`src/rtl/inst_fetch_queue.sv`:
```
// rtl/inst_fetch_queue.sv - in-order instruction fetch queue between PC stage and decode
// Issues one ROM read per predicted PC and holds returned words with their metadata until decode.
module inst_fetch_queue #(
  parameter int DEPTH      = 4,
  parameter int ADDR_WIDTH = 32,
  parameter int GHR_WIDTH  = 8
) (
  input  logic                  clk,
  input  logic                  rst,
  input  logic [ADDR_WIDTH-1:0] pc_in,
  input  logic                  pred_taken_in,
  input  logic [GHR_WIDTH-1:0]  pht_index_in,
  output logic                  stall_out,
  input  logic                  flush,
  output logic                  rom_en,
  output logic [ADDR_WIDTH-1:0] rom_addr,
  input  logic                  rom_ready,
  input  logic                  rom_rvalid,
  input  logic [31:0]           rom_rdata,
  output logic                  inst_valid,
  output logic [31:0]           inst_out,
  output logic [ADDR_WIDTH-1:0] inst_pc_out,
  output logic                  pred_taken_out,
  output logic [GHR_WIDTH-1:0]  pht_index_out,
  output logic                  addr_err_out,
  input  logic                  id_ready
);

  localparam int PW = $clog2(DEPTH);
  localparam logic [PW:0]   FULL_CNT = (PW+1)'(DEPTH);
  localparam logic [PW+1:0] FULL_OCC = (PW+2)'(DEPTH);

  logic [ADDR_WIDTH-1:0] pc_q     [DEPTH];
  logic                  pred_q   [DEPTH];
  logic [GHR_WIDTH-1:0]  idx_q    [DEPTH];
  logic [31:0]           inst_q   [DEPTH];
  logic                  err_q    [DEPTH];
  logic                  filled_q [DEPTH];

  logic [PW-1:0] head, fill, tail;
  logic [PW:0]   count, pend, discard;

  logic          aligned, alloc_rom, alloc_err, alloc, pop;
  logic          fill_en, drop, proto_err;
  logic [PW+1:0] occupancy, discard_flush;

  // pend tracks unfilled in-flight entries; fill==tail alone is ambiguous when all DEPTH are in flight
  always_comb begin
    aligned   = (pc_in[1:0] == 2'b00);
    occupancy = {1'b0, count} + {1'b0, discard};
    rom_en    = !rst && !flush && aligned && (occupancy < FULL_OCC);
    rom_addr  = rst ? '0 : pc_in;
    alloc_rom = rom_en && rom_ready;
    alloc_err = !rst && !flush && !aligned && (count < FULL_CNT) && (pend == '0);
    alloc     = alloc_rom || alloc_err;
    stall_out = !alloc;
    inst_valid = filled_q[head] && (count != '0) && !flush;
    pop       = inst_valid && id_ready;
    fill_en   = rom_rvalid && !flush && (discard == '0) && (pend != '0);
    drop      = rom_rvalid && !flush && (discard != '0);
    proto_err = rom_rvalid && (discard == '0) && (pend == '0);
    discard_flush = {1'b0, discard} + {1'b0, pend};
    if (rom_rvalid && (discard_flush != '0)) discard_flush = discard_flush - 1'b1;
  end

  assign inst_out       = inst_q[head];
  assign inst_pc_out    = pc_q[head];
  assign pred_taken_out = pred_q[head];
  assign pht_index_out  = idx_q[head];
  assign addr_err_out   = err_q[head];

  always_ff @(posedge clk or posedge rst) begin
    if (rst) begin
      head    <= '0;
      fill    <= '0;
      tail    <= '0;
      count   <= '0;
      pend    <= '0;
      discard <= '0;
      for (int i = 0; i < DEPTH; i++) begin
        pc_q[i]     <= '0;
        pred_q[i]   <= 1'b0;
        idx_q[i]    <= '0;
        inst_q[i]   <= '0;
        err_q[i]    <= 1'b0;
        filled_q[i] <= 1'b0;
      end
    end else if (flush) begin
      head    <= '0;
      fill    <= '0;
      tail    <= '0;
      count   <= '0;
      pend    <= '0;
      // every request still owed by the ROM, minus one returning right now, belongs to the wrong path
      discard <= discard_flush[PW:0];
      for (int i = 0; i < DEPTH; i++) filled_q[i] <= 1'b0;
    end else begin
      if (pop) begin
        filled_q[head] <= 1'b0;
        head           <= head + 1'b1;
      end
      if (alloc) begin
        pc_q[tail]     <= pc_in;
        pred_q[tail]   <= pred_taken_in;
        idx_q[tail]    <= pht_index_in;
        inst_q[tail]   <= '0;
        err_q[tail]    <= alloc_err;
        filled_q[tail] <= alloc_err;
        tail           <= tail + 1'b1;
        if (alloc_err) fill <= fill + 1'b1;
      end
      if (fill_en) begin
        inst_q[fill]   <= rom_rdata;
        filled_q[fill] <= 1'b1;
        fill           <= fill + 1'b1;
      end
      if (drop) discard <= discard - 1'b1;
      if (alloc && !pop) count <= count + 1'b1;
      else if (!alloc && pop) count <= count - 1'b1;
      if (alloc_rom && !fill_en) pend <= pend + 1'b1;
      else if (!alloc_rom && fill_en) pend <= pend - 1'b1;
    end
  end

  // a response with nothing outstanding means the ROM broke ordering
  always @(posedge clk) begin
    if (!rst) assert (!proto_err);
  end

endmodule

```
`config.mk`:
```
export PLATFORM = ihp-sg13g2
export DESIGN_NAME = inst_fetch_queue
export DESIGN_NICKNAME = d
export VERILOG_FILES = /design/src/rtl/inst_fetch_queue.sv
export SDC_FILE = /design/constraint.sdc
export NUM_CORES = 1
export LEC_CHECK = 0
export ABC_AREA = 0
export BUFFER_PORTS_ARGS = -buffer_cell sg13g2_buf_4
export CAP_MARGIN = 0
export CORE_UTILIZATION = 55
export CTS_CLUSTER_DIAMETER = 120
export CTS_CLUSTER_SIZE = 8
export DETAILED_ROUTE_END_ITERATION = 10
export MAX_ROUTING_LAYER = Metal4
export PLACE_DENSITY_LB_ADDON = 0.3
export SLEW_MARGIN = 20
export SYNTH_ARGS = -nofsm -noshare
export SYNTH_HDL_FRONTEND = slang
export SYNTH_SLANG_ARGS = --single-unit
```
`constraint.sdc`:
```
create_clock -name clk -period 10.9 [get_ports clk]
set_input_delay 0.545 -clock clk [delete_from_list [all_inputs] [get_ports clk]]
set_output_delay 0.545 -clock clk [all_outputs]
set_load 0.02 [all_outputs]
```
[Word level (Yosys, flattened, before mapping)]
Cells that the tools add are included.
Operators by class
  reduce and logical (&&, ||, !) cells: 46
  shift-type cells: 0
  mux-type cells: 63
  multiply operators: 0
  divide/modulo/power cells: 0
  bitwise gates (word level): 9
  equality and inequality tests: 0
  $add $sub $neg: 11
  $lt $le $gt $ge: 8
Operators with widths (count)
  2-to-1 mux 128 bit: 3
  bitwise mux 128 bit: 2
  2-to-1 mux 32 bit: 7
  bitwise AND 128 bit: 1
  binary-select mux 32 bit (select 2 bit): 2
  demux 32 bit (select 2 bit): 2
  inverter 128 bit: 1
  bitwise mux 32 bit: 1
  2-to-1 mux 3 bit: 9
  2-to-1 mux 4 bit: 6
  2-to-1 mux 8 bit: 3
  logical AND 1 bit: 22
  nonzero test 3 bit: 7
  binary-select mux 8 bit (select 2 bit): 1
  demux 8 bit (select 2 bit): 1
  2-to-1 mux 2 bit: 8
  bitwise mux 4 bit: 3
  subtractor 3 x 1 -> 3 bit, second input constant: 4
  >= comparator 3 bit, second input constant: 3
  less-than comparator 3 x 1 -> 1 bit, second input constant: 3
  2-to-1 mux 1 bit: 9
  inverter 2 -> 3 bit: 3
  adder 3 x 3 -> 4 bit: 2
  zero test 1 bit: 7
  16 further kinds: 27
Word-level totals
  RAM bits: 0
  bits of input ports: 79
  memory bits (read-only): 0
  memories: 0
  register bits after elaboration: 315
  bits in latches: 0
  output and inout port bits: 109

[Logic depth before layout (Yosys ltp)]
Gate-level depths: netlist of run 1.
  word-level depth: 15
  mapped depth: 10
  gate-level depth less buffers: 6

[Worst setup path before layout of run 1]
OpenSTA, ideal clock, no wires.
  path kind: input to output
  from: in flush
  to: out stall_out
  stages on the path: 7
  path buffers: 3
  data arrival time: 1352 ps
  slack: 9003 ps
  cell sequence: buf_8 > or3_1 > nor4_2 > a21o_1 > buf_8 > buf_8 > inv_1
Between the ends
  cells in the longest elaborated chain, start to end: 7
  elaborated cells on any way between the ends: 10
  those cells by class: reduce/logical: 10
Ends and longest elaborated chain
  from (decl): line 14  | input logic flush,
  zero test 1 bit *: line 51, 54
  logical AND 1 bit *: line 51, 54
  logical AND 1 bit (on tied branches) (2 in a row): line 51, 54
  logical AND 1 bit (on tied branches): line 53, 54
  logical OR 1 bit *: line 55  | alloc = alloc_rom || alloc_err;
  zero test 1 bit *: line 56  | stall_out = !alloc;
  to (decl): line 13  | output logic stall_out,
Every way passes the cells marked *; elsewhere a longest branch is shown, timed or not.

[Final worst setup path of run 1]
  from: reg head[0]
  to: out inst_pc_out[25]
Between the ends
  cells in the longest elaborated chain, start to end: 4
Ends and longest elaborated chain
  from (decl): line 40  | logic [PW-1:0] head, fill, tail;
  from (signal assigned): line 100  | head <= head + 1'b1;
  inverter 2 -> 3 bit (implied by the code): line 67  | assign inst_pc_out = pc_q[head];
  binary-select mux 32 bit (select 2 bit): line 67
  2-to-1 mux 32 bit (implied by the code) (2 in a row): line 67
  to (decl): line 22  | output logic [ADDR_WIDTH-1:0] inst_pc_out,
No other way between the ends. The select of a mux whose other input is x is not followed.

==> metrics.md, run 1 <==
| Metric | Value |
|---|---|
| Critical-path cell list | `buf_1 > buf_1 > buf_1 > buf_1 > mux4_1 > buf_4` |
| Metal3 wire length | `about 23000 µm` |
| Top Metal Used | `Metal4` |
| Cells on Worst Hold Path | `2` |
| Slowest cell on crit path | `buf_1` |
| Fin crit share | `0.2665` |
| Warnings, synthesis | `1` |
| Pins over their fanout limit | `0` |
| Rows | `58` |
| Die span in x | `roughly 260 µm` |
| CTS H-tree lvls | `3` |
| Critical path depth in cells | `6` |
| Final hold viol count | `0` |
| Drt initial violations | `approximately 510` |
| DRT Pass-1 Iters | `4` |
| Overflow after GRT | `0` |
| Top delay family on crit path | `buffers and inverters` |
| Hpwl dp | `between 30000 and 40000 µm` |
| Routed WL per cell | `~35 µm` |
| Die Y | `about 260 µm` |
| WL Metal2 | `about 27000 µm` |
| Least-Margin Pin Slew | `roughly 490 ps` |
| #FFs+latches synth | `315` |
| Worst Path Max Fanout | `8` |
| Synth Cell Area | `between 20000 and 30000 µm²` |
| CTS Sinks | `315` |
| Die ar. | `66870 µm²` |
| Fmax | `0.3443 GHz` |
| Post-synthesis simple-gate area fraction | `0.09099` |
| Critical path startpoint category | `register` |
| Share of cells above drive strength 1 | `0.1659` |
| Clock Latency Late Sink | `300 ps` |
| Most frequent CP cell | `buf_1` |
| Hold buffer count at CTS | `0` |
| Largest net degree at the start of global routing | `9` |
| RSZ-0062 raised after global routing | `no` |
| Delay of the slowest critical-path stage | `380 ps` |
| Vias per inst | `6.783` |
| Mean Syn Cell Area | `23.64 µm²` |
| Fin Setup TNS | `0 ps` |
| Post-Synthesis Cells | `1163` |
| Routed vias | `9937` |
| Post-synthesis mux area share | `0.2128` |
| Num tapcells | `0` |
| Critical path type | `register to output port` |
| Status | `completed` |
| Post-synth cell types | `33` |
| Xor/xnor share of the synthesized area | `0.006862` |
| First-pass GRT wire length | `78360 µm` |
| Inserted Diodes | `0` |
| Max_cap viols | `0` |
| Layout Nets | `1545` |
| VDD IR max | `2.496 mV` |
| Skew final | `about 8.7 ps` |
| Crit path setup slack, layout | `7995 ps` |
| GP Congestion | `between 0.6 and 0.7` |
| Post-CTS Resized | `0` |
| Clk pin slew, worst setup/hold paths | `30 ps` |
| Routed wl Metal4 | `710 µm` |
| Relative slew slack | `0.8028` |
| Setup bufs post-CTS | `0` |
| Hold_ws | `about 300 ps` |
| FF/Latch Area | `15430 µm²` |
| CTS max path bufs | `3` |
| IO Pins | `between 150 and 200` |
| Pwr/cell area | `99.85 nW/µm²` |
| IO buf count | `187` |
| Tot GR Track Use | `0.1359` |
| Setup crit end kind | `output port` |
| Most frequent cells in the layout | `315 x dfrbpq_1, 187 x buf_4, 165 x mux2_1, 163 x buf_1, 82 x o21ai_1` |
| Lkg Pwr | `~1300 nW` |
| Clk root buf | `buf_8` |
| Vias in the first global route | `approximately 11000` |
| Post-DRT Antenna Nets | `0` |
| Area Growth Syn to Fin | `17.05%` |
| Period minus WS final | `2905 ps` |
| Core Area | `~50000 µm²` |
| Starting density of the core | `0.5620` |
| Non-filler instance count after layout | `~1500` |
| Worst path bufs/invs | `5` |
| Reg2Reg Depth | `9` |
| Fin. max-slew vios | `0` |
| DRC | `0` |
| Worst slack, placed | `8227 ps` |
| WP data arrival | `approximately 2400 ps` |
| HP Class | `register to register` |
| Placed Instances | `roughly 1400` |
| Post-Syn Nets | `1242` |
| Final setup vio count | `0` |
| Synth Flop Type | `dfrbpq_1` |
| CTS tree | `built` |
| Combinational family with the most area after synthesis | `multiplexers` |
| Sequential-to-total area share from yosys stat | `0.5612` |
| Commonest non-fill, non-tap cell in the layout | `dfrbpq_1` |
| Area occupied by multi-input gates | `10680 µm²` |
| Complex-gate fraction of the synthesized area | `0.07781` |
| Final WL | `50570 µm` |
| Required @ worst endpoint | `10360 ps` |
| Initial antenna violation count | `0` |
| TritonCTS Buffers | `49` |
| Fill count | `2126` |
## routing by layer
layer   GRT usage  vias to the layer above
Metal4  0.0008403                        0
Metal3     0.1559                      132
Metal2     0.2459                     4704
Metal5          -                        -
Metal1          -                     5101
## worst paths after layout
| kind | from | slack, ps | end |
|---|---|---|---|
| worst max-delay path | head[0] | 8000 | inst_pc_out[25] |
| worst min-delay path | inst_q[13] | 300 | inst_q[13] |
| worst max register to register | pend[1] | 8590 | idx_q[3] |
| worst min register to register | inst_q[13] | 300 | inst_q[13] |
| max in group asynchronous | rst | 8890 | inst_q[13] |
| min in group asynchronous | rst | 600 | pc_q[3] |
## cell families (layout without fill, tap and decap cells)
group,Yosys count,in the layout
flops,315,315
simple gates,278,278
mux,240,240
compound gates,200,200
buf+inv,117,419
xor+xnor,13,13
## stage by stage
stage | power (mW) | cell area [µm²] | util
final | 3.214 | 32190 | 0.6578
after global routing | 3.304 | 32190 | 0.6578
after CTS | 3.223 | 32190 | 0.6578
after detailed placement | 2.295 | 30120 | 0.6154
after global placement | 2.282 | 30120 | 0.6154
after floorplan | 2.159 | 27500 | -
## cells in the mapped netlist (all sizes together) (2+ instances only)
cell,instances,area share
dfrbpq,315,0.56
mux2,165,0.11
buf,98,0.047
o21ai,82,0.027
mux4,75,0.10
and2,72,0.024
a21o,70,0.032
nand2b,69,0.023
nand2,42,0.011
nor2b,38,0.013
a22oi,34,0.013
nor2,20,0.0053
inv,19,0.0038
a21oi,14,0.0050
xnor2,11,0.0058
nor3,9,0.0035
nand3b,6,0.0028
or2,5,0.0016
and3,4,0.0018
nand4,4,0.0016
nor4,4,0.0020
nand3,2,0.00066
or3,2,0.00092
xor2,2,0.0011
## layout make-up
class	count	share of cell area
multi-input cells	731	0.3319
repair buffers	350	0.1211
flip-flops and latches	315	0.4794
clock buffers	50	0.06437
inverters	19	0.003213
## registers in the layout, summed over array words and instances, names as in the netlist, 3 cells and up
signal	count
idx_q	32
inst_q	128
count	3
pred_q	4
discard	3
pend	3
pc_q	128
filled_q	4
err_q	4
## worst register-to-register path: cells and delay by family, from the launching register on
kind / cells / stage delay (ps)
buf+inv: 4 / 970
compound gates: 1 / 190
mux: 1 / 200
flops: 1 / 240
simple gates: 3 / 580
## report_power, final
part           internal, mW  total, mW  switching (mW)
registers              1.81       1.89          0.0738
clock network         0.605      0.933           0.327
logic                 0.232      0.394           0.162
total                  2.65       3.21           0.562
Power figures use the tool's default switching activity.
==> inputs of run 2 (changes only) <==
Clock period 10.9 ns to 3 ns, I/O delays scaled along.
==> metrics.md, run 2 (synthesis results as in run 1) <==
| Metric | Value |
|---|---|
| Worst Path Max Fanout | `8 (unchanged)` |
| Routed wl Metal4 | `478 µm (-33%)` |
| Reg2Reg Setup Slack | `830 ps (-7760 ps)` |
| Max_cap viols | `0 (unchanged)` |
| Starting density of the core | `0.5620 (unchanged)` |
| Hold_sp | `rom_rdata[0]` |
| Critical path type | `register to register` |
| Final hold viol count | `0 (unchanged)` |
| Skew final | `11.90 ps (+3.247 ps)` |
| Num tapcells | `0 (unchanged)` |
| Commonest non-fill, non-tap cell in the layout | `dfrbpq_1` |
| Clk pin slew, worst setup/hold paths | `20 ps (about the same)` |
| Final setup vio count | `0 (unchanged)` |
| Area Growth Syn to Fin | `18.17%` |
| Lkg Pwr | `1305 nW (-0.99%)` |
| Clk root buf | `buf_8` |
| CTS max path bufs | `3 (unchanged)` |
| Layout Nets | `1566 (+1.4%)` |
| WL Metal2 | `27380 µm (+0.43%)` |
| CTS H-tree lvls | `3 (unchanged)` |
| HP Class | `input port to register` |
| CTS Sinks | `315 (unchanged)` |
| Vias per inst | `6.728 (-0.81%)` |
| Least-Margin Pin Slew | `555.6 ps (+61.21 ps)` |
| Final WL | `51200 µm (+1.2%)` |
| IO Pins | `188 (unchanged)` |
| Rows | `58 (unchanged)` |
| Fin Setup TNS | `0 ps (unchanged)` |
| Hpwl dp | `39250 µm (+0.78%)` |
| Status | `completed` |
| RSZ-0062 raised after global routing | `no` |
| Die Y | `258.6 µm (unchanged)` |
| Fill count | `2118 (-0.38%)` |
| Hold_ws | `24.62 ps (-273.8 ps)` |
| Vias in the first global route | `10838 (+1.8%)` |
| CTS tree | `built` |
| GP Congestion | `0.6371 (+2.7%)` |
| Reg2Reg Depth | `8 (-1)` |
| Worst-case hold path end point | `inst_q[0]` |
| Routed WL per cell | `34.45 µm (-0.18%)` |
| Non-filler instance count after layout | `1486 (+1.4%)` |
| Fmax | `0.4606 GHz` |
| Routed vias | `9998 (+0.61%)` |
| Tot GR Track Use | `0.1375 (+0.001568)` |
| Metal3 wire length | `23330 µm (+3.3%)` |
| Most frequent cells in the layout | `315 x dfrbpq_1, 188 x buf_4, 165 x mux2_1, 164 x buf_1, 82 x o21ai_1` |
| Setup crit end kind | `register` |
| Initial antenna violation count | `0 (unchanged)` |
| Relative slew slack | `0.7784 (-0.02441)` |
| Pins over their fanout limit | `0 (unchanged)` |
| IO buf count | `187 (unchanged)` |
| Clock Latency Late Sink | `310 ps (about the same)` |
| TritonCTS Buffers | `49 (unchanged)` |
| Period minus WS final | `2171 ps` |
| DRC | `0 (unchanged)` |
| Drt initial violations | `445 (-13%)` |
| WP data arrival | `2360 ps (about the same)` |
| Die span in x | `258.6 µm (unchanged)` |
| First-pass GRT wire length | `79480 µm (+1.4%)` |
| Post-layout util | `0.6641 (+0.006303)` |
| VDD IR max | `11.51 mV (+360%)` |
| R2r startpoint | `pend[1]` |
| Largest net degree at the start of global routing | `9 (unchanged)` |
| Required @ worst endpoint | `3180 ps (-7180 ps)` |
| Fin. max-slew vios | `0 (unchanged)` |
| Worst slack, placed | `843.6 ps (-7384 ps)` |
| Overflow after GRT | `0 (unchanged)` |
| Placed Instances | `1421 (+0.42%)` |
| Setup bufs post-CTS | `0 (unchanged)` |
| DRT Pass-1 Iters | `4 (unchanged)` |
| Inserted Diodes | `0 (unchanged)` |
| Share of cells above drive strength 1 | `0.1676 (+0.001694)` |
| Largest regs | `inst_q: 128 flops, pc_q: 128 flops, idx_q: 32 flops` |
| Crit path setup slack, layout | `828.8 ps (-7167 ps)` |
| Cells on Worst Hold Path | `3 (+1)` |
| Fin crit share | `0.7237` |
| Critical path startpoint category | `register` |
| Pwr/cell area | `359.2 nW/µm² (+260%)` |
| Core Area | `48930 µm² (unchanged)` |
| Die ar. | `66870 µm² (unchanged)` |
| Post-DRT Antenna Nets | `0 (unchanged)` |
| Reg-to-reg endpoint | `idx_q[6]` |
==> run 2: changes by cell type in the layout (fill, tap and decap cells not counted), sizes merged <==
cell / change
dlygate4sd3: +15
buf: +6
==> run 2: report_power, final <==
group | internal (mW) | switching (mW)
Clock | 2.20 | 1.18
Sequential | 6.59 | 0.255
Combinational | 0.855 | 0.599
Total | 9.64 | 2.03
==> run 2: worst max path at each step <==
stage / startpoint / cells after the start / endpoint / slack, ps
floorplan: rst / 3 / count[0] / 1000
global placement: pend[1] / 8 / pc_q[24] / 930
detailed placement: pend[1] / 9 / inst_q[79] / 840
CTS: pend[1] / 9 / inst_q[89] / 840
global route: pend[1] / 9 / inst_q[89] / 610
finish: pend[1] / 8 / idx_q[6] / 830
==> run 2: critical path, cell delays in order, from the launching register on <==
cell and delay, ps:
dfrbpq_1 230, or2_1 160, nor4_2 310, a21o_1 200, buf_1 180, and2_1 220
buf_1 250, buf_1 270, mux2_1 210
==> run 2: routing by layer <==
layer,vias to the layer above,GRT usage,part of all wire
Metal3,97,0.1613,0.46
Metal2,4767,0.2450,0.53
Metal1,5134,-,-
Metal5,-,-,0
Metal4,0,0,0.0093
==> run 2: what timing repair did <==
action,in CTS,in global routing
resized for setup,0,0
endpoints found under the setup margin,0,0
hold buffers,12,3
endpoints found under the hold margin,12,3
==> run 2: per-stage QoR <==
stage | instance area (µm²) | power (mW)
floorplan | 27500 | 7.754
global placement | 30180 | 8.296
detailed placement | 30180 | 8.339
CTS | 32450 | 11.71
global route | 32500 | 12.01
finish | 32500 | 11.67
==> run 2: layout make-up <==
cell class	instances	area, µm²	share of cell area
sequential	315	15430	0.4749
inverter	19	108.9	0.003350
multi-input combinational	731	10680	0.3288
timing repair buffer	371	4200	0.1293
clock buffer	50	2072	0.06376
